Note: the PDK is modified. The flow below ran on IHP SG13G2 with a modified .lib file, in which the cells' delays, pin capacitances and power were randomly rescaled. The results are therefore not those of the original IHP SG13G2. The other PDK files (.lef, .gds, wire RC) are unchanged.

$ cat src/rtl/simd_pkg.sv
// ----------------------------------------------------------------------------
// simd_pkg
// Shared definitions for the 4-lane SIMD array controller:
//   - NLANES        : number of arithmetic lanes driven by the sequencer
//   - ST_*          : sequencer FSM state encodings (IDLE/LOAD/SETTLE/SEND/DONE)
//   - simd_mode_e   : ALU mode encoding, shared with the lane ALUs
//   - seq_cnt_width : width of the phase bit counter
// ----------------------------------------------------------------------------
package simd_pkg;

    localparam int NLANES = 4;

    typedef logic [2:0] seq_state_t;

    localparam seq_state_t ST_IDLE   = 3'd0;
    localparam seq_state_t ST_LOAD   = 3'd1;
    localparam seq_state_t ST_SETTLE = 3'd2;
    localparam seq_state_t ST_SEND   = 3'd3;
    localparam seq_state_t ST_DONE   = 3'd4;

    typedef enum logic [3:0] {
        MODE_ADD    = 4'h0,
        MODE_SUB    = 4'h1,
        MODE_AND    = 4'h2,
        MODE_OR     = 4'h3,
        MODE_XOR    = 4'h4,
        MODE_PASS_A = 4'h5,
        MODE_PASS_B = 4'h6
    } simd_mode_e;

    // The longest phase (SEND) runs BW+PISO_LAT cycles; the counter must hold
    // that value without wrapping.
    function automatic int seq_cnt_width(input int bw, input int piso_lat);
        return $clog2(bw + piso_lat + 1);
    endfunction

endpackage

$ cat src/rtl/simd_seq_shifter.sv
// ----------------------------------------------------------------------------
// simd_seq_shifter
// One BW-bit shift register, MSB-first in both directions.
//   i_clk    : clock, rising edge
//   i_rst_n  : asynchronous active-low reset, clears the register
//   i_load   : parallel load of i_pdata (wins over i_shift)
//   i_pdata  : parallel load data
//   i_shift  : shift left one place, i_sin enters at the LSB
//   i_sin    : serial input
//   o_sout   : serial output (current MSB)
//   o_pdata  : parallel output (current register contents)
// ----------------------------------------------------------------------------
module simd_seq_shifter
    import simd_pkg::*;
#(
    parameter int BW = 32
) (
    input  logic          i_clk,
    input  logic          i_rst_n,
    input  logic          i_load,
    input  logic [BW-1:0] i_pdata,
    input  logic          i_shift,
    input  logic          i_sin,
    output logic          o_sout,
    output logic [BW-1:0] o_pdata
);

    logic [BW-1:0] r_data;

    always_ff @(posedge i_clk or negedge i_rst_n) begin
        if (!i_rst_n) begin
            r_data <= '0;
        end else if (i_load) begin
            r_data <= i_pdata;
        end else if (i_shift) begin
            r_data <= {r_data[BW-2:0], i_sin};
        end
    end

    assign o_sout  = r_data[BW-1];
    assign o_pdata = r_data;

endmodule

$ cat src/rtl/simd_lane_sequencer.sv
// ----------------------------------------------------------------------------
// simd_lane_sequencer
// Controller on both sides of the 4-lane SIMD array. Accepts a bundle of four
// operand pairs plus mode/dtype, shifts the operands into the lanes MSB-first
// with o_load high, waits SETTLE cycles, pulses o_send for BW cycles and
// collects the four serial result streams into parallel words.
//
// Ports:
//   i_clk        : clock, all logic on the rising edge
//   i_rst_n      : asynchronous active-low reset (aborts any operation)
//   i_in_valid   : operand bundle valid
//   o_in_ready   : bundle can be accepted (IDLE only)
//   i_in_a/b     : lane operands, lane0 in [BW-1:0]
//   i_in_mode    : ALU mode, latched at accept
//   i_in_dtype   : ALU dtype, latched at accept
//   o_load       : high for the BW cycles of LOAD
//   o_lane_bits  : {B3,A3,B2,A2,B1,A1,B0,A0} current operand bit, MSB first
//   o_mode       : latched mode, held from accept to result handshake
//   o_dtype      : latched dtype, same lifetime as o_mode
//   o_send       : high for the first BW cycles of SEND
//   i_res_bits   : serial results from the lanes, bit i = lane i
//   o_out_valid  : result bundle valid (DONE), held until i_out_ready
//   i_out_ready  : consumer accepts the result bundle
//   o_out_res    : captured results, lane0 in [BW-1:0]
//   o_op_count   : (SIMD_SEQ_OPCNT_EN only) completed result handshakes,
//                  wraps 0xFFFF -> 0
//
// Build option: define SIMD_SEQ_OPCNT_EN to add the o_op_count port/counter.
// SETTLE is assumed to be in 1..BW+PISO_LAT so it fits the phase counter.
// ----------------------------------------------------------------------------
module simd_lane_sequencer
    import simd_pkg::*;
#(
    parameter int BW       = 32,
    parameter int PISO_LAT = 1,
    parameter int SETTLE   = 1
) (
    input  logic                   i_clk,
    input  logic                   i_rst_n,
    input  logic                   i_in_valid,
    output logic                   o_in_ready,
    input  logic [NLANES*BW-1:0]   i_in_a,
    input  logic [NLANES*BW-1:0]   i_in_b,
    input  logic [3:0]             i_in_mode,
    input  logic                   i_in_dtype,
    output logic                   o_load,
    output logic [2*NLANES-1:0]    o_lane_bits,
    output logic [3:0]             o_mode,
    output logic                   o_dtype,
    output logic                   o_send,
    input  logic [NLANES-1:0]      i_res_bits,
    output logic                   o_out_valid,
    input  logic                   i_out_ready,
    output logic [NLANES*BW-1:0]   o_out_res
`ifdef SIMD_SEQ_OPCNT_EN
    ,
    output logic [15:0]            o_op_count
`endif
);

    localparam int CNT_W = seq_cnt_width(BW, PISO_LAT);

    localparam logic [CNT_W-1:0] C_LOAD_LAST   = CNT_W'(BW - 1);
    localparam logic [CNT_W-1:0] C_SETTLE_LAST = CNT_W'(SETTLE - 1);
    localparam logic [CNT_W-1:0] C_SEND_LAST   = CNT_W'(BW + PISO_LAT - 1);
    localparam logic [CNT_W-1:0] C_SEND_BW     = CNT_W'(BW);
    localparam logic [CNT_W-1:0] C_CAP_FIRST   = CNT_W'(PISO_LAT);
    localparam logic [CNT_W-1:0] C_CAP_END     = CNT_W'(PISO_LAT + BW);

    seq_state_t       r_state;
    seq_state_t       w_state_next;
    logic [CNT_W-1:0] r_cnt;
    logic [3:0]       r_mode;
    logic             r_dtype;

    logic w_accept;
    logic w_out_hs;
    logic w_in_load;
    logic w_in_send;
    logic w_counting;
    logic w_capture;

    assign w_accept   = i_in_valid && (r_state == ST_IDLE);
    assign w_out_hs   = i_out_ready && (r_state == ST_DONE);
    assign w_in_load  = (r_state == ST_LOAD);
    assign w_in_send  = (r_state == ST_SEND);
    // Only the timed phases advance the counter; IDLE and DONE may last
    // indefinitely and must not let it wander.
    assign w_counting = w_in_load || w_in_send || (r_state == ST_SETTLE);
    // Result bits arrive PISO_LAT cycles after send rises and stay for BW cycles.
    assign w_capture  = w_in_send && (r_cnt >= C_CAP_FIRST) && (r_cnt < C_CAP_END);

    // ------------------------------------------------------------------
    // Phase FSM
    // ------------------------------------------------------------------
    always_comb begin
        w_state_next = r_state;
        case (r_state)
            ST_IDLE:   if (w_accept)                 w_state_next = ST_LOAD;
            ST_LOAD:   if (r_cnt == C_LOAD_LAST)     w_state_next = ST_SETTLE;
            ST_SETTLE: if (r_cnt == C_SETTLE_LAST)   w_state_next = ST_SEND;
            ST_SEND:   if (r_cnt == C_SEND_LAST)     w_state_next = ST_DONE;
            ST_DONE:   if (i_out_ready)              w_state_next = ST_IDLE;
            default:                                 w_state_next = ST_IDLE;
        endcase
    end

    always_ff @(posedge i_clk or negedge i_rst_n) begin
        if (!i_rst_n) begin
            r_state <= ST_IDLE;
            r_cnt   <= '0;
        end else begin
            r_state <= w_state_next;
            // Every phase starts counting from zero.
            if (w_state_next != r_state) begin
                r_cnt <= '0;
            end else if (w_counting) begin
                r_cnt <= r_cnt + 1'b1;
            end
        end
    end

    // Mode/dtype are captured once per operation so the lanes see a stable
    // value even if the producer changes its inputs right after accept.
    always_ff @(posedge i_clk or negedge i_rst_n) begin
        if (!i_rst_n) begin
            r_mode  <= '0;
            r_dtype <= 1'b0;
        end else if (w_accept) begin
            r_mode  <= i_in_mode;
            r_dtype <= i_in_dtype;
        end
    end

`ifdef SIMD_SEQ_OPCNT_EN
    logic [15:0] r_op_count;

    always_ff @(posedge i_clk or negedge i_rst_n) begin
        if (!i_rst_n) begin
            r_op_count <= '0;
        end else if (w_out_hs) begin
            r_op_count <= r_op_count + 16'd1;
        end
    end

    assign o_op_count = r_op_count;
`endif

    // ------------------------------------------------------------------
    // Shift registers: operands are parallel-loaded at accept and shifted
    // out during LOAD; results are shifted in during the capture window.
    // ------------------------------------------------------------------
    logic [2*NLANES-1:0] w_op_msb;
    logic [2*NLANES-1:0] w_op_par_x;
    logic [NLANES-1:0]   w_res_sout;
    logic [BW-1:0]       w_op_par [2*NLANES];
    logic                w_unused;

    genvar gi;
    generate
        for (gi = 0; gi < NLANES; gi++) begin : g_lane
            simd_seq_shifter #(.BW(BW)) u_op_a (
                .i_clk   (i_clk),
                .i_rst_n (i_rst_n),
                .i_load  (w_accept),
                .i_pdata (i_in_a[gi*BW +: BW]),
                .i_shift (w_in_load),
                .i_sin   (1'b0),
                .o_sout  (w_op_msb[2*gi]),
                .o_pdata (w_op_par[2*gi])
            );

            simd_seq_shifter #(.BW(BW)) u_op_b (
                .i_clk   (i_clk),
                .i_rst_n (i_rst_n),
                .i_load  (w_accept),
                .i_pdata (i_in_b[gi*BW +: BW]),
                .i_shift (w_in_load),
                .i_sin   (1'b0),
                .o_sout  (w_op_msb[2*gi+1]),
                .o_pdata (w_op_par[2*gi+1])
            );

            simd_seq_shifter #(.BW(BW)) u_res (
                .i_clk   (i_clk),
                .i_rst_n (i_rst_n),
                .i_load  (1'b0),
                .i_pdata ({BW{1'b0}}),
                .i_shift (w_capture),
                .i_sin   (i_res_bits[gi]),
                .o_sout  (w_res_sout[gi]),
                .o_pdata (o_out_res[gi*BW +: BW])
            );

            // The array only sees operand bits while load is high.
            assign o_lane_bits[2*gi]   = w_in_load & w_op_msb[2*gi];
            assign o_lane_bits[2*gi+1] = w_in_load & w_op_msb[2*gi+1];
        end

        for (gi = 0; gi < 2*NLANES; gi++) begin : g_par_fold
            assign w_op_par_x[gi] = ^w_op_par[gi];
        end
    endgenerate

    // Operand parallel outputs and result serial outputs have no consumer here.
    assign w_unused = ^{w_op_par_x, w_res_sout};

    assign o_in_ready  = (r_state == ST_IDLE);
    assign o_load      = w_in_load;
    assign o_send      = w_in_send && (r_cnt < C_SEND_BW);
    assign o_out_valid = (r_state == ST_DONE);
    assign o_mode      = r_mode;
    assign o_dtype     = r_dtype;

endmodule

$ cat config.mk
export PLATFORM = ihp-sg13g2
export DESIGN_NAME = simd_lane_sequencer
export DESIGN_NICKNAME = d
export VERILOG_FILES = /design/src/rtl/simd_pkg.sv /design/src/rtl/simd_seq_shifter.sv /design/src/rtl/simd_lane_sequencer.sv
export SDC_FILE = /design/constraint.sdc
export NUM_CORES = 1
export LEC_CHECK = 0
export BUFFER_PORTS_ARGS = -buffer_cell sg13g2_buf_2
export CAP_MARGIN = 10
export CORE_MARGIN = 24
export CORE_UTILIZATION = 45
export DETAILED_ROUTE_END_ITERATION = 8
export LIB_FILES = /design/modified/sg13g2_stdcell_typ_1p20V_25C.lib
export PLACE_DENSITY = 0.7
export SLEW_MARGIN = 20
export SYNTH_ARGS = -nofsm -noshare
export SYNTH_HDL_FRONTEND = slang
export SYNTH_SLANG_ARGS = --single-unit
$ cat constraint.sdc
create_clock -name i_clk -period 3.8 [get_ports i_clk]
set_clock_uncertainty 0.1 [all_clocks]
set_input_delay 1.14 -clock i_clk [delete_from_list [all_inputs] [get_ports i_clk]]
set_output_delay 1.14 -clock i_clk [all_outputs]
set_load 0.02 [all_outputs]
$ cat ihp-sg13g2_excerpts/config.mk
# Excerpt of ihp-sg13g2/config.mk
# A value set with ?= is a default, which the design's own settings replace.
export DONT_USE_CELLS += \
sg13g2_lgcp_1 \
sg13g2_sighold \
sg13g2_slgcp_1 \
sg13g2_dfrbp_2
export CORE_MARGIN ?= 17.5
export PLACE_DENSITY ?= 0.65
export MIN_ROUTING_LAYER    ?= Metal2
export MAX_ROUTING_LAYER    ?= Metal5
$ cat ihp-sg13g2_excerpts/tech.lef
# Excerpt of ihp-sg13g2/lef/sg13g2_tech.lef
LAYER Metal1
  TYPE ROUTING ;
  DIRECTION HORIZONTAL ;
  PITCH 0.42 ;
  WIDTH 0.16 ;
END Metal1
LAYER Metal2
  TYPE ROUTING ;
  DIRECTION VERTICAL ;
  PITCH 0.48 ;
  WIDTH 0.20 ;
END Metal2
LAYER Metal3
  TYPE ROUTING ;
  DIRECTION HORIZONTAL ;
  PITCH 0.42 ;
  WIDTH 0.20 ;
END Metal3
LAYER Metal4
  TYPE ROUTING ;
  DIRECTION VERTICAL ;
  PITCH 0.48 ;
  WIDTH 0.20 ;
END Metal4
LAYER Metal5
  TYPE ROUTING ;
  DIRECTION HORIZONTAL ;
  PITCH 0.42 ;
  WIDTH 0.20 ;
END Metal5
# Excerpt of ihp-sg13g2/lef/sg13g2_stdcell.lef
SITE CoreSite
  CLASS CORE ;
  SIZE 0.48 BY 3.78 ;
END CoreSite
$ cat ihp-sg13g2_excerpts/setRC.tcl
# Excerpt of ihp-sg13g2/setRC.tcl
# kohm/um and pF/um, for estimates until the routed wires are extracted.
set_layer_rc -layer Metal2 -resistance 2.53519E-03 -capacitance 1.69121E-04
set_layer_rc -layer Metal3 -resistance 1.54329E-03 -capacitance 1.82832E-04
set_layer_rc -layer Metal4 -resistance 6.31424E-04 -capacitance 1.66454E-04
set_layer_rc -layer Metal5 -resistance 6.84051E-04 -capacitance 8.57431E-05
set_wire_rc -signal -resistance 2.07259E-03 -capacitance 1.73072E-04
set_wire_rc -clock -resistance 2.48603E-03 -capacitance 1.44812E-04
$ cat ihp-sg13g2_excerpts/modified/cells.lib
/* modified .lib (not the original values) */
/* An excerpt, not the whole library; the values are the modified ones that the flow read. It holds,
   for a selection of cell families, the type with the most instances after synthesis of the first
   run. It also covers part of the worst setup path after synthesis of the first run. Some of that
   path's arcs have their delay table, with only the index points near the path's slews and loads.
   Further tables are examples, with their first few index points only. Other cells, attributes and
   tables are omitted. */
/* /design/modified/sg13g2_stdcell_typ_1p20V_25C.lib (modified) */
library (sg13g2_stdcell_typ_1p20V_25C) {
  delay_model : table_lookup;
  capacitive_load_unit (1,pf);
  leakage_power_unit : "1pW";
  time_unit : "1ns";
  voltage_unit : "1V";
  nom_voltage : 1.2;
  power_lut_template (POWER_7x7ds1) {
    variable_1 : input_transition_time;
    variable_2 : total_output_net_capacitance;
  }
  lu_table_template (TIMING_DELAY_7x7ds1) {
    variable_1 : input_net_transition;
    variable_2 : total_output_net_capacitance;
  }
  power_lut_template (passive_POWER_7x1ds1) {
    variable_1 : input_transition_time;
  }
  cell (sg13g2_a22oi_1) {
    area : 10.8486;
    cell_leakage_power : 87.485;
    pin (Y) {
      direction : "output";
      function : "!((A1*A2)+(B1*B2))";
      timing () {
        related_pin : "A1";
        timing_sense : negative_unate;
        timing_type : combinational;
        cell_rise (TIMING_DELAY_7x7ds1) {
          index_1 ("0.0186, 0.0966");
          index_2 ("0.001, 0.0234, 0.039");
          values ( \
            "0.0584013, 0.200394, 0.2978", \
            "0.0885902, 0.236364, 0.334174" \
          );
        }
      }
    }
    pin (A1) {
      direction : "input";
      capacitance : 0.0033519;
    }
    pin (A2) {
      direction : "input";
      capacitance : 0.00334335;
    }
    pin (B1) {
      direction : "input";
      capacitance : 0.0032809;
    }
    pin (B2) {
      direction : "input";
      capacitance : 0.00325662;
    }
  }
  cell (sg13g2_and2_1) {
    area : 9.072;
    cell_leakage_power : 110.088;
    pin (X) {
      direction : "output";
      function : "(A*B)";
      timing () {
        related_pin : "B";
        timing_sense : positive_unate;
        timing_type : combinational;
        cell_rise (TIMING_DELAY_7x7ds1) {
          index_1 ("0.0966, 0.174, 0.3294");
          index_2 ("0.001, 0.0234, 0.039");
          values ( \
            "0.0936394, 0.157701, 0.197855", \
            "0.113031, 0.178195, 0.218402", \
            "0.141003, 0.208489, 0.248624" \
          );
        }
      }
    }
    pin (A) {
      direction : "input";
      capacitance : 0.00333075;
    }
    pin (B) {
      direction : "input";
      capacitance : 0.00332232;
    }
  }
  cell (sg13g2_buf_1) {
    area : 7.2576;
    pin (X) {
      direction : "output";
      function : "A";
      timing () {
        related_pin : "A";
        timing_sense : positive_unate;
        timing_type : combinational;
        cell_rise (TIMING_DELAY_7x7ds1) {
          index_1 ("0.0186, 0.0966");
          index_2 ("0.039, 0.0648");
          values ( \
            "0.141413, 0.205429", \
            "0.171659, 0.235574" \
          );
        }
      }
    }
    pin (A) {
      direction : "input";
      capacitance : 0.00248973;
    }
  }
  cell (sg13g2_buf_2) {
    area : 9.072;
    cell_leakage_power : 177.914;
    pin (X) {
      direction : "output";
      function : "A";
    }
    pin (A) {
      direction : "input";
      capacitance : 0.00288119;
    }
  }
  cell (sg13g2_dfrbpq_1) {
    area : 48.9888;
    cell_leakage_power : 285.889;
    pin (Q) {
      direction : "output";
      function : "IQ";
      timing () {
        related_pin : "CLK";
        timing_sense : non_unate;
        timing_type : rising_edge;
        cell_fall (TIMING_DELAY_7x7ds1) {
          index_1 ("0.0186, 0.0966");
          index_2 ("0.001, 0.0234, 0.039");
          values ( \
            "0.206742, 0.280218, 0.3266", \
            "0.257138, 0.330783, 0.377348" \
          );
        }
      }
    }
    pin (CLK) {
      direction : "input";
      capacitance : 0.00329592;
      internal_power () {
        rise_power (passive_POWER_7x1ds1) {
          index_1 ("0.0186, 0.0966, 0.174");
          values ( \
            "0.0086165, 0.00831519, 0.00833578" \
          );
        }
      }
    }
    pin (D) {
      direction : "input";
      capacitance : 0.00168935;
    }
    pin (RESET_B) {
      direction : "input";
      capacitance : 0.00605313;
    }
    ff (IQ,IQN) {
      clear : "RESET_B'";
      clocked_on : "CLK";
      next_state : "D";
    }
  }
  cell (sg13g2_inv_1) {
    area : 5.4432;
    cell_leakage_power : 34.6518;
    pin (Y) {
      direction : "output";
      function : "!(A)";
    }
    pin (A) {
      direction : "input";
      capacitance : 0.00392841;
    }
  }
  cell (sg13g2_inv_4) {
    area : 10.8864;
    pin (Y) {
      direction : "output";
      function : "!(A)";
      timing () {
        related_pin : "A";
        timing_sense : negative_unate;
        timing_type : combinational;
        cell_rise (TIMING_DELAY_7x7ds1) {
          index_1 ("0.0186, 0.0966");
          index_2 ("0.001, 0.0936");
          values ( \
            "0.0193836, 0.0979151", \
            "0.0360366, 0.147116" \
          );
        }
      }
    }
    pin (A) {
      direction : "input";
      capacitance : 0.0153729;
    }
  }
  cell (sg13g2_mux2_1) {
    area : 18.144;
    cell_leakage_power : 172.437;
    pin (X) {
      direction : "output";
      function : "(!S*A0)+(S*A1)";
      timing () {
        related_pin : "A0";
        timing_sense : positive_unate;
        timing_type : combinational;
        cell_rise (TIMING_DELAY_7x7ds1) {
          index_1 ("0.0186, 0.0966");
          index_2 ("0.001, 0.0234, 0.039");
          values ( \
            "0.0816506, 0.154637, 0.200513", \
            "0.118354, 0.191684, 0.23766" \
          );
        }
      }
      internal_power () {
        related_pin : "S";
        rise_power (POWER_7x7ds1) {
          index_1 ("0.0186, 0.0966");
          index_2 ("0.001, 0.0234");
          values ( \
            "0.0102568, 0.0106868", \
            "0.0101535, 0.0105618" \
          );
        }
      }
    }
    pin (A0) {
      direction : "input";
      capacitance : 0.00414302;
    }
    pin (A1) {
      direction : "input";
      capacitance : 0.00429807;
    }
    pin (S) {
      direction : "input";
      capacitance : 0.00752496;
    }
  }
  cell (sg13g2_nand2_1) {
    area : 7.2576;
    cell_leakage_power : 49.5598;
    pin (Y) {
      direction : "output";
      function : "!(A*B)";
      timing () {
        related_pin : "B";
        timing_sense : negative_unate;
        timing_type : combinational;
        cell_fall (TIMING_DELAY_7x7ds1) {
          index_1 ("0.0186, 0.0966, 0.174");
          index_2 ("0.001, 0.0234");
          values ( \
            "0.0368139, 0.134584", \
            "0.0626791, 0.173313", \
            "0.0776698, 0.206177" \
          );
        }
      }
      internal_power () {
        related_pin : "B";
        rise_power (POWER_7x7ds1) {
          index_1 ("0.0186, 0.0966, 0.174");
          index_2 ("0.001, 0.0234, 0.039");
          values ( \
            "0.00260868, 0.00280599, 0.00277299", \
            "0.00240467, 0.00262394, 0.00263089", \
            "0.00256025, 0.00254147, 0.0025911" \
          );
        }
      }
    }
    pin (A) {
      direction : "input";
      capacitance : 0.00346312;
    }
    pin (B) {
      direction : "input";
      capacitance : 0.00357374;
    }
  }
  cell (sg13g2_nor2_1) {
    area : 7.2576;
    pin (Y) {
      direction : "output";
      function : "!(A+B)";
      timing () {
        related_pin : "B";
        timing_sense : negative_unate;
        timing_type : combinational;
        cell_rise (TIMING_DELAY_7x7ds1) {
          index_1 ("0.0186, 0.0966, 0.174");
          index_2 ("0.001, 0.0234, 0.039");
          values ( \
            "0.0368614, 0.174599, 0.268296", \
            "0.060651, 0.211316, 0.305116", \
            "0.0735012, 0.245907, 0.341046" \
          );
        }
      }
    }
    pin (A) {
      direction : "input";
      capacitance : 0.00367922;
    }
    pin (B) {
      direction : "input";
      capacitance : 0.00353206;
    }
  }
  cell (sg13g2_nor3_1) {
    area : 9.072;
    cell_leakage_power : 64.6572;
    pin (Y) {
      direction : "output";
      function : "!(A+B+C)";
    }
    pin (A) {
      direction : "input";
      capacitance : 0.00364329;
    }
    pin (B) {
      direction : "input";
      capacitance : 0.00365693;
    }
    pin (C) {
      direction : "input";
      capacitance : 0.0035075;
    }
  }
  cell (sg13g2_o21ai_1) {
    area : 9.072;
    cell_leakage_power : 78.5168;
    pin (Y) {
      direction : "output";
      function : "!((A1+A2)*B1)";
      timing () {
        related_pin : "A1";
        timing_sense : negative_unate;
        timing_type : combinational;
        cell_rise (TIMING_DELAY_7x7ds1) {
          index_1 ("0.0186, 0.0966");
          index_2 ("0.001, 0.0234");
          values ( \
            "0.0568153, 0.190083", \
            "0.0810461, 0.217627" \
          );
        }
      }
    }
    pin (A1) {
      direction : "input";
      capacitance : 0.00387728;
    }
    pin (A2) {
      direction : "input";
      capacitance : 0.00384169;
    }
    pin (B1) {
      direction : "input";
      capacitance : 0.00369107;
    }
  }
  cell (sg13g2_or2_1) {
    area : 9.072;
    cell_leakage_power : 78.1286;
    pin (X) {
      direction : "output";
      function : "(A+B)";
      timing () {
        related_pin : "A";
        timing_sense : positive_unate;
        timing_type : combinational;
        cell_rise (TIMING_DELAY_7x7ds1) {
          index_1 ("0.0186, 0.0966");
          index_2 ("0.001, 0.0234, 0.039");
          values ( \
            "0.043966, 0.095426, 0.129304", \
            "0.0729537, 0.124822, 0.158741" \
          );
        }
      }
    }
    pin (A) {
      direction : "input";
      capacitance : 0.00338219;
    }
    pin (B) {
      direction : "input";
      capacitance : 0.00314705;
    }
  }
  cell (sg13g2_xnor2_1) {
    area : 14.5152;
    cell_leakage_power : 181.133;
    pin (Y) {
      direction : "output";
      function : "!(A^B)";
      timing () {
        related_pin : "A";
        timing_sense : non_unate;
        timing_type : combinational;
        cell_rise (TIMING_DELAY_7x7ds1) {
          index_1 ("0.0186, 0.0966, 0.174");
          index_2 ("0.001, 0.0234, 0.039");
          values ( \
            "0.0446048, 0.15286, 0.226605", \
            "0.067189, 0.179238, 0.253281", \
            "0.0812187, 0.202021, 0.276703" \
          );
        }
      }
    }
    pin (A) {
      direction : "input";
      capacitance : 0.00573423;
    }
    pin (B) {
      direction : "input";
      capacitance : 0.00519008;
    }
  }
}
Results with the modified .lib:
# == Word level (Yosys, flattened, before mapping) ==
# Index checks and enable logic that the tools add are counted.
# classes
n_addsub,1
n_lt_le_gt_ge,3
eq_ne,7
n_mux,24
bitwise_logic,8
n_reduce_logical,10
# op_table
cell,count
32-bit two-way mux,16
3-bit two-way mux,5
3-bit case mux with 5 select lines,1
6-bit < comparator (second input constant),2
6-bit two-way mux,2
1-bit AND,8
6-bit by 1-bit adder with 6-bit output (second input constant),1
3-bit by 2-bit equality test with 1-bit output (second input constant),2
6-bit by 5-bit equality test with 1-bit output (second input constant),1
6-bit equality test (second input constant),1
6-bit by 1-bit >= comparator with 1-bit output (second input constant),1
6-bit logical NOT,1
1-bit logical AND,4
2-bit nonzero test,2
3-bit by 1-bit equality test with 1-bit output (second input constant),1
3-bit equality test (second input constant),1
3-bit logical NOT,1
3-bit inequality test,1
1-bit logical OR,2
# word_totals
ff_bits,398
out_inout_bits,145
word_cells,69

# == Longest topological paths before layout ==
# Gate-level depths: netlist of the first run.
# depth
word_depth,6
ltp_mapped,8
mapped_depth_nobuf,5

# == Modules after synthesis ==
# Synthesis of the first run repeated with hierarchy kept, for this count alone.
# hier_totals
cells_unflattened,1347
area_unflattened_um2,37128.0
# by_module_without_submodules
module,n_inst,cells_per_inst,area_per_inst_um2,seq_area_each_um2
simd_seq_shifter,12,105,2973.8,1567.6
simd_lane_sequencer,1,87,1442.4,685.8

# == Worst setup path before layout of the first run ==
# No wires, ideal clock.
# synth_timing
kind,flip-flop to output port
from,register r_state[2]
to,output o_lane_bits[0]
t_arrival_ns,0.931
required_time_ns,2.560
path_slack_ns,1.629
path_stages_with_launch,7
path_cell_list,dfrbpq_1 nor2_1 nand2_1 buf_4 inv_4 buf_1 and2_1
# synth_via
elab_chain_len,2
# synth_lines
item,line,text
start: declaration,simd_lane_sequencer.sv:70,seq_state_t r_state;
start signal: assignment,simd_lane_sequencer.sv:113,r_state <= w_state_next;
3-bit by 1-bit equality test with 1-bit output,simd_lane_sequencer.sv:85,assign w_in_load = (r_state == ST_LOAD);
via o_load,simd_lane_sequencer.sv:46,"output logic o_load,"
1-bit AND,simd_lane_sequencer.sv:196,assign o_lane_bits[2*gi] = w_in_load & w_op_msb[2*gi];
end: declaration,simd_lane_sequencer.sv:47,"output logic [2*NLANES-1:0] o_lane_bits,"
# The timed path passes the listed nets, and every way through them passes these cells.

# == Worst setup path after layout of the first run ==
# layout_timing
from,register r_state[2]
to,output o_lane_bits[0]
# layout_via
elab_chain_len,2
# layout_lines
item,line
3-bit by 1-bit equality test with 1-bit output,simd_lane_sequencer.sv:85
1-bit AND,simd_lane_sequencer.sv:196
# Every way passes these cells.

# == Cells and area after synthesis of the first run, for the excerpt's cell types ==
# synth_cells_by_type
cell,count,area_um2
nand2_1,501,3636.1
dfrbpq_1,398,19497.5
a22oi_1,240,2603.7
mux2_1,150,2721.6
buf_2,48,435.5
buf_1,41,297.6
nor3_1,12,108.9
o21ai_1,11,99.8
and2_1,9,81.6
nor2_1,7,50.8
xnor2_1,6,87.1
or2_1,3,27.2
inv_1,3,16.3
inv_4,1,10.9
other types (14),39,899.9
all cells,1469,30574.5

# == Cell delays on the worst setup path before layout of the first run ==
# No wires, ideal clock.
# synth_launch
kind,flip-flop to output port
launch_clock_arrival_ns,0.0000
# synth_path_arcs
cell,pins,edge_in_out,input_slew_ns,fanout,load_pF,arc_delay_ns
dfrbpq_1,CLK -> Q,rise -> fall,0.0000,4,0.0130,0.2341
nor2_1,B -> Y,fall -> rise,0.0656,3,0.0107,0.1141
nand2_1,B -> Y,rise -> fall,0.1159,1,0.0039,0.0813
buf_4,A -> X,fall -> fall,0.0478,7,0.0552,0.1017
inv_4,A -> Y,fall -> rise,0.0502,7,0.0240,0.0488
buf_1,A -> X,rise -> rise,0.0430,10,0.0505,0.1795
and2_1,B -> X,rise -> rise,0.1898,1,0.0200,0.1713
# synth_path_end
t_arrival_ns,0.9309
required_time_ns,2.5600
path_slack_ns,1.6291

Results with the modified .lib:
==> out/metrics.yaml, run 1 <==
yosys:
  syn_avg_cell_area_um2: 20.8
  synth_nets: 1738
  yosysTopAreaCellShare_pct: 63.8
  synth_area_leaders: "dfrbpq_1, nand2_1, mux2_1, a22oi_1, buf_16"
  synthCells: 1469
  synth_seq_cells: 398
  ys_seq_area_share_pct: 63.8
  yosysWarnings: 1
  synth_cell_type_count: 28
  syn-cell-area_um2: 30600
  synth_top_area_cell: "dfrbpq_1"
timing:
  fin_crit_sh_pct: 74.9
  finalSetupTns_ps: 0
  drv_slew: 0
  fin_crit_ps: 2850
  finalHoldViolations: 0
  drv_fanout: 0
  finalSetupViolCount: 0
  slew_headroom_pct: 79.9
  rsz0062_at_grt: "no"
  tightest_slew_ps: 503
  max_clock_freq_mhz: 351
grt:
  antenna_found_initial: 0
  grt_use_total_pct: 9.03
  grt_pass1_wl_um: 100000
  gr-total-overflow: 0
  grt_max_degree: 9
  grt_pass1_vias: 13564
die:
  die_w_um: 309
  die_h_um: 309
  start_util_pct: 45.7
  nWellTaps: 0
  rows: 68
  core-area_um2: 67000
  die_area_um2: 95300
  pin_count: 414
routing:
  drtAntennaViolNets: 0
  drtIter0Drc: 526
  drtPass1Iterations: 4
  routed_wl_um: 68000
  wl_per_cell_um: 33.1
  drc: 0
  routed_via_density: 6.18
  vias: 12690
setup_path:
  cp-end-kind: "output port"
  critPathLaunchType: "register"
  required_ps: 2560
  crit_type: "reg2out"
  path_max_fanout: 8
  cp.arrival_ps: 1610
pwr:
  irDropWorstVdd_mv: 16.7
  power.leakage_nw: 1160
  p_sw_w: 0.00358
  combPwrFrac_pct: 24.3
  swShare_pct: 28.6
  p_clk_share_pct: 25.9
  power.density_nw_per_um2: 336
  intPower_w: 0.00892
  p_seq_share_pct: 49.8
place:
  port_buffers: 413
  hpwl_um: 54800
  gp_congestion: 0.600
run_status:
  status: "finished, final reports clean"
final_layout:
  final_common_cell: "nand2_1"
  drive_above_1_share_pct: 23.9
  fillerInstances: 3445
  fin_util_pct: 55.6
  area_growth_pct: 21.7
  nets: 2317
  num_antenna_cells: 0
  layout_common_cells: "nand2_1, buf_2, dfrbpq_1"
min_path:
  hold_class: "reg2reg"
clock_tree:
  holdBufCountCts: 0
  cts_setup_buffers: 0
  htreeDepth: 3
  clkLatencyLatePin_ps: 300
  cts_buffer_depth: 3
  clk_pin_slew_ps: 20
  clock_sink_count: 398
  cts_tree: "built"
  ctsResizeCount: 0
  numCtsBuffers: 59
  cts_root_buf: "buf_8"
run:
  cap_viol_max_count: 0
[critical path: stages (launching register included)]
cell      delay, ps
dfrbpq_1        290
nor2_1          160
nand2_1         170
inv_4            80
buf_1           160
buf_1           200
and2_1          140
buf_2           100
[cell usage after synthesis]
master and instances:
nand2_1 501, dfrbpq_1 398, a22oi_1 240, mux2_1 150
buf_2 48, buf_1 41, buf_16 12, nor3_1 12
o21ai_1 11, and2_1 9, buf_4 8, nor2_1 7
xnor2_1 6, a21o_1 3, inv_1 3, or2_1 3
buf_8 2, nand2b_1 2, nand3_1 2, nor2b_1 2
nor4_1 2, a21oi_1 1, a21oi_2 1, a221oi_1 1
inv_4 1, nand4_1 1, nor3_2 1, or3_1 1
[stage by stage]
stage | setup WS [ps] | hold slack [ps] | power, W | cell area [um^2] | cells
after global placement | 1300 | 258 | 0.00918 | 34500 | 1987
after global routing | 798 | 287 | 0.0131 | 37200 | 2053
after CTS | 935 | 271 | 0.0125 | 37200 | 2053
after detailed placement | 1290 | 261 | 0.00927 | 34500 | 1987
final | 955 | 272 | 0.0125 | 37200 | 2053
after floorplan | 1630 | 246 | 0.00852 | 30600 | 1469
[metal layers]
layer	wire (um)	vias to the layer above	global-route usage, %	share of wire, %
Metal1	-	6576	-	-
Metal2	33400	5934	20.9	49
Metal3	33300	180	15.7	49
Metal4	1240	0	0.0360	1.8
Metal5	0	-	0	0
[registers in the layout, summed over array words and instances, names as in the netlist]
| register | count |
|---|---|
| r_state | 3 |
| r_cnt | 6 |
| g_lane.u_op_b.o_pdata | 128 |
| g_lane.u_op_a.o_pdata | 128 |
| g_lane.u_res.o_pdata | 128 |
| o_dtype | 1 |
| o_mode | 4 |
[cells by family (layout without fill, tap and decap cells)]
logic type	after synthesis	in the layout	synth area share (%)
mux	150	150	8.90
compound gates	257	257	9.09
xor+xnor	6	6	0.285
simple gates	543	543	13.2
buf+inv	115	699	4.80
flops	398	398	63.8
[final cells by class]
cell class              instances  area, um^2  area share, %
repair buffers                629        5330           14.3
clock buffers                  65        2750           7.39
inverters                       4        27.2         0.0731
multi-input cells             956        9620           25.8
clock inverters                 1        7.26         0.0195
flip-flops and latches        398       19500           52.4
[worst paths after layout]
check                                             startpoint                           end  slack, ps  cells after the start
min in group asynchronous                            i_rst_n   g_lane[3].u_res.o_pdata[14]       1160                      2
worst min register to register  g_lane[3].u_op_a.o_pdata[30]  g_lane[3].u_op_a.o_pdata[30]        270                      2
worst max register to register                    r_state[2]  g_lane[1].u_op_a.o_pdata[12]       1440                     12
max in group asynchronous                            i_rst_n  g_lane[1].u_op_b.o_pdata[27]       1610                      5
worst min-delay path            g_lane[3].u_op_a.o_pdata[30]  g_lane[3].u_op_a.o_pdata[30]        270                      2
worst max-delay path                              r_state[2]                o_lane_bits[0]        950                      7
[power groups by stage]
stage	logic [W]	clock network (W)	registers, W
detailed placement	0.00303	0	0.00625
floorplan	0.00234	0	0.00618
global placement	0.00295	0	0.00623
CTS	0.00304	0.00327	0.00622
global route	0.00335	0.00341	0.00631
finish	0.00304	0.00324	0.00622
Note: power is estimated with default switching activity, not from simulation.
==> inputs of run 2 (changes only) <==
==> constraint.sdc (replaced) <==
create_clock -name i_clk -period 2.9 [get_ports i_clk]
set_clock_uncertainty 0.1 [all_clocks]
set_input_delay 0.87 -clock i_clk [delete_from_list [all_inputs] [get_ports i_clk]]
set_output_delay 0.87 -clock i_clk [all_outputs]
set_load 0.02 [all_outputs]
Results with the modified .lib:
==> run 2 against run 1 <==
Count of clock-buffer cells in the layout stayed put. Setup slack worse by 570 ps. Via count is 0.51% higher. Register-to-register slack worse by 700 ps. Design area is 0.41% higher. Hold slack better by 1.1 ps. Largest power group unchanged. Highest routed layer is now Metal5.
==> out/metrics.yaml, run 2 (synthesis results as in run 1) <==
pwr:
  power.density_nw_per_um2: 438  # +31%
  p_clk_share_pct: 25.8  # about the same
  irDropWorstVdd_mv: 14.1  # -16%
  p_seq_share_pct: 49.7  # about the same
  swShare_pct: 28.5  # -0.095 points
  p_sw_w: 0.00468  # +31%
  combPwrFrac_pct: 24.5  # +0.2 points
  power_w: 0.0164  # +31%
  power.leakage_nw: 1150  # -0.32%
  intPower_w: 0.0117  # +31%
timing:
  tightest_slew_ps: 550  # +47.2 ps
  slew_headroom_pct: 78.1  # -1.9 points
  fin_crit_ps: 2510
  setup_ws_ps: 388  # -566 ps
  max_clock_freq_mhz: 398
  drv_fanout: 0  # unchanged
  drv_slew: 0  # unchanged
  finalSetupViolCount: 0  # unchanged
  finalHoldViolations: 0  # unchanged
  finalSetupTns_ps: 0  # unchanged
  rsz0062_at_grt: "no"
  fin_crit_sh_pct: 86.6
clock_tree:
  cts_root_buf: "buf_8"
  clock_sink_count: 398  # unchanged
  clkLatencyLatePin_ps: 300  # about the same
  numCtsBuffers: 59  # unchanged
  ctsResizeCount: 0  # unchanged
  clk_pin_slew_ps: 20  # about the same
  htreeDepth: 3  # unchanged
  cts_buffer_depth: 3  # unchanged
  holdBufCountCts: 0  # unchanged
  cts_tree: "built"
  cts_setup_buffers: 0  # unchanged
setup_path:
  timing.rr.start: "r_state[2]"
  path_max_fanout: 7  # -1
  crit_type: "reg2out"
  ff2ff_setup_slack_ps: 740  # -700 ps
  critPathLaunchType: "register"
  cp-end-kind: "output port"
  r2r_end: "g_lane[1].u_op_b.o_pdata[11]"
  required_ps: 1930  # -630 ps
  cp.arrival_ps: 1540  # -70 ps
  rr_worst_depth: 11  # -1
min_path:
  holdPathEnd: "g_lane[1].u_op_a.o_pdata[14]"
  min_from: "g_lane[1].u_op_a.o_pdata[14]"
  hold_class: "reg2reg"
  holdPathStages: 2  # unchanged
run:
  cap_viol_max_count: 0  # unchanged
final_layout:
  layout_common_cells: "nand2_1, buf_2, dfrbpq_1"
  fillerInstances: 3455  # +0.29%
  nets: 2331  # +0.60%
  final_common_cell: "nand2_1"
  area_growth_pct: 22.2
  drive_above_1_share_pct: 24.3  # +0.47 points
  num_antenna_cells: 0  # unchanged
  final_cells: 2067  # +0.68%
grt:
  gr-total-overflow: 0  # unchanged
  grt_max_degree: 9  # unchanged
  antenna_found_initial: 0  # unchanged
  grt_pass1_vias: 13701  # +1.0%
  grt_pass1_wl_um: 101000  # +0.24%
  grt_use_total_pct: 9.07  # +0.034 points
routing:
  drtIter0Drc: 703  # +34%
  drtPass1Iterations: 5  # +1
  vias: 12755  # +0.51%
  route.metal4.wl_um: 1100  # -11%
  routed_wl_um: 68000  # about the same
  drtAntennaViolNets: 0  # unchanged
  drc: 0  # unchanged
  routed_via_density: 6.17  # -0.17%
  wl_per_cell_um: 32.9  # -0.66%
  wl_metal2_um: 33800  # +1.1%
  routed-wl-metal3_um: 33100  # -0.66%
die:
  die_w_um: 309  # unchanged
  core-area_um2: 67000  # unchanged
  pin_count: 414  # unchanged
  start_util_pct: 45.7  # unchanged
  die_h_um: 309  # unchanged
  die_area_um2: 95300  # unchanged
  rows: 68  # unchanged
  nWellTaps: 0  # unchanged
run_status:
  status: "finished, final reports clean"
place:
  dp.cells: 2001  # +0.70%
  port_buffers: 413  # unchanged
  hpwl_um: 55500  # +1.3%
  gp_congestion: 0.599  # -0.12%
  dp_slack_ps: 728  # -564 ps
==> run 2: power by group through the flow <==
stage | Clock [W] | Combinational [W] | Sequential, W
CTS | 0.00427 | 0.00403 | 0.00815
floorplan | 0 | 0.00306 | 0.00810
global route | 0.00446 | 0.00444 | 0.00827
global placement | 0 | 0.00390 | 0.00816
finish | 0.00423 | 0.00402 | 0.00815
detailed placement | 0 | 0.00401 | 0.00819
==> run 2: worst max-delay path: stages (launching register included) <==
cell,delay [ps]
dfrbpq_1,310
nor2_1,170
nand2_1,190
inv_4,110
buf_2,130
buf_1,140
and2_1,120
buf_2,90
==> run 2: layout make-up <==
cell class	instances	area, um^2	share of cell area, %
multi-input combinational	956	9620	25.7
inverter	4	27.2	0.0728
sequential	398	19500	52.2
timing repair buffer	643	5480	14.7
clock buffer	65	2750	7.36
clock inverter	1	7.26	0.0194
==> run 2: worst max-delay path by stage <==
| stage | startpoint | endpoint | slack (ps) | cells past startpoint |
|---|---|---|---|---|
| 2_1_floorplan | r_state[2] | o_lane_bits[0] | 1000 | 6 |
| 3_3_place_gp | i_in_valid | g_lane[2].u_op_a.o_pdata[5] | 760 | 7 |
| 3_5_place_dp | r_state[2] | o_lane_bits[7] | 730 | 7 |
| 4_1_cts | r_state[2] | o_lane_bits[7] | 370 | 7 |
| 5_1_grt | r_state[2] | o_lane_bits[7] | 240 | 7 |
| 6_report | r_state[2] | o_lane_bits[7] | 390 | 7 |
==> run 2: metrics by stage <==
step                      util, %  hold slack (ps)  instance area (um^2)
after floorplan                 -              246                 30600
after global placement       51.7              259                 34600
after detailed placement     51.7              266                 34600
after CTS                    55.8              276                 37400
after global routing         55.8              289                 37400
final                        55.8              273                 37400
==> run 2: per-layer routing <==
layer	part of all wire, %	track usage (%)	vias to the layer above
Metal5	0.0044	0	-
Metal4	1.6	0.00900	2
Metal3	49	15.8	224
Metal2	50	20.9	5901
Metal1	-	-	6628
==> inputs of run 3 (changes only) <==
--- a/config.mk
+++ b/config.mk
@@ -9,6 +9,7 @@
 export CAP_MARGIN = 10
 export CORE_MARGIN = 24
 export CORE_UTILIZATION = 45
+export CTS_BUF_LIST = sg13g2_buf_8
 export DETAILED_ROUTE_END_ITERATION = 8
 export LIB_FILES = /design/modified/sg13g2_stdcell_typ_1p20V_25C.lib
 export PLACE_DENSITY = 0.7
Results with the modified .lib:
==> run 3 against run 2 <==
Total power shrank 8.6%. Critical path depth is the same. Sequential power is essentially flat. Wire length shrank 0.28%. Cell count is essentially flat. First-iteration DRC count grew 0.71%. Clock power shrank 33%. Combinational power is essentially flat. Die area is the same. Core utilization shrank 1.8 points. Sequential share of layout area grew 1.8 points. Flip-flop and latch count is the same. Critical endpoint unchanged. Largest cell class unchanged. Largest power group unchanged.
==> out/metrics.yaml, run 3 (synthesis results as in run 1) <==
timing:
  max_clock_freq_mhz: 406  # +1.9%
  slew_headroom_pct: 78.1  # +0.086 points
  setup_ws_ps: 435  # +46.1 ps
  finalSetupViolCount: 0  # unchanged
  tightest_slew_ps: 548  # -2.15 ps
  rsz0062_at_grt: "no"
  drv_slew: 0  # unchanged
  fin_crit_sh_pct: 85.0  # -1.6 points
  drv_fanout: 0  # unchanged
  finalHoldViolations: 0  # unchanged
  finalSetupTns_ps: 0  # unchanged
  fin_crit_ps: 2470  # -46.1 ps
place:
  dp_slack_ps: 728  # unchanged
  place_area_um2: 34600  # unchanged
  port_buffers: 413  # unchanged
  hpwl_um: 55500  # unchanged
  dp.cells: 2001  # unchanged
  gp_congestion: 0.599  # unchanged
setup_path:
  critPathLaunchType: "register"
  path_max_fanout: 7  # unchanged
  crit_chain: "nor2_1 -> nand2_1 -> inv_4 -> buf_2 -> buf_1 -> and2_1 -> buf_2"
  cp_slowest_stage_delay_ps: 300  # about the same
  cp-end-kind: "output port"
  worst_path_most_repeated_cell: "buf_2"
  cp.arrival_ps: 1500  # -40 ps
  crit_type: "reg2out"
  slowest_stage: "dfrbpq_1"
  required_ps: 1930  # about the same
final_layout:
  nets: 2331  # unchanged
  final_cells: 2068  # +0.048%
  fin_area_um2: 36200  # -3.3%
  layout_common_cells: "nand2_1, buf_2, dfrbpq_1"
  area_growth_pct: 18.3
  drive_above_1_share_pct: 24.3  # -0.060 points
  final_common_cell: "nand2_1"
  num_antenna_cells: 0  # unchanged
  fin_util_pct: 54.0  # -1.8 points
clock_tree:
  cts_buffer_depth: 3  # unchanged
  cts_tree: "built"
  numCtsBuffers: 59  # unchanged
  cts_setup_buffers: 0  # unchanged
  cts_root_buf: "buf_8"
  clk_pin_slew_ps: 30  # about the same
  ctsResizeCount: 0  # unchanged
  holdBufCountCts: 0  # unchanged
  htreeDepth: 3  # unchanged
  clock_sink_count: 398  # unchanged
  clkLatencyLatePin_ps: 280  # -20 ps
routing:
  drtIter0Drc: 708  # +0.71%
  drc: 0  # unchanged
  drtAntennaViolNets: 0  # unchanged
  wl_per_cell_um: 32.8  # -0.33%
  wl_metal2_um: 33400  # -1.1%
  routed-wl-metal3_um: 33200  # +0.19%
  routed_wl_um: 67800  # -0.28%
  vias: 12790  # +0.27%
  routed_via_density: 6.18  # +0.23%
  drtPass1Iterations: 5  # unchanged
  route.metal4.wl_um: 1240  # +12%
pwr:
  power.leakage_nw: 1150  # -0.37%
  power.density_nw_per_um2: 414  # -5.5%
  irDropWorstVdd_mv: 14.0  # -0.11%
die:
  die_w_um: 309  # unchanged
  start_util_pct: 45.7  # unchanged
  rows: 68  # unchanged
  pin_count: 414  # unchanged
  die_h_um: 309  # unchanged
  core-area_um2: 67000  # unchanged
  die_area_um2: 95300  # unchanged
  nWellTaps: 0  # unchanged
grt:
  grt_max_degree: 9  # unchanged
  antenna_found_initial: 0  # unchanged
  grt_pass1_wl_um: 100000  # -0.39%
  grt_pass1_vias: 13627  # -0.54%
  gr-total-overflow: 0  # unchanged
  grt_use_total_pct: 9.03  # -0.033 points
min_path:
  hold_class: "reg2reg"
run:
  cap_viol_max_count: 0  # unchanged
run_status:
  status: "finished, final reports clean"
[run 3: metal layers]
layer / part of all wire [%] / vias to the layer above / global-route usage (%)
Metal3: 49 / 204 / 15.8
Metal4: 1.8 / 2 / 0
Metal5: 0.0074 / - / 0
Metal1: - / 6624 / -
Metal2: 49 / 5960 / 20.8
[run 3: cell type report]
cell class                      instances  area [um^2]
Clock buffer                           65         1530
Clock inverter                          2         10.9
Fill cell                            3576        30800
Inverter                                4         27.2
Multi-Input combinational cell        956         9620
Sequential cell                       398        19500
Timing Repair Buffer                  643         5480
[run 3: report_power, final]
part	switching [W]	internal [W]
sequential	0.000600	0.00753
combinational	0.00235	0.00167
clock	0.00146	0.00137
total	0.00441	0.0106
[run 3: path summary, 6_finish.rpt]
kind	from	to	slack [ps]	cells after the start
worst max-delay path	r_state[2]	o_lane_bits[7]	430	7
worst min register to register	g_lane[1].u_op_a.o_pdata[0]	g_lane[1].u_op_a.o_pdata[0]	280	2
max in group asynchronous	i_rst_n	g_lane[2].u_op_a.o_pdata[6]	1100	5
min in group asynchronous	i_rst_n	g_lane[0].u_op_a.o_pdata[30]	930	2
worst max register to register	r_state[2]	g_lane[1].u_op_b.o_pdata[11]	760	11
worst min-delay path	g_lane[1].u_op_a.o_pdata[0]	g_lane[1].u_op_a.o_pdata[0]	280	2
[run 3: worst max-delay path, delay by kind of cell, from the launching register on]
kind	cells	cell delay, ps
buffers and inverters	4	440
DFF	1	300
and+or+nand+nor	3	470
[run 3: stage by stage]
| stage | hold WS (ps) | power, W |
|---|---|---|
| finish | 276 | 0.0150 |
| global route | 292 | 0.0158 |
| CTS | 279 | 0.0150 |
| detailed placement | 266 | 0.0122 |
| global placement | 259 | 0.0121 |
| floorplan | 246 | 0.0112 |
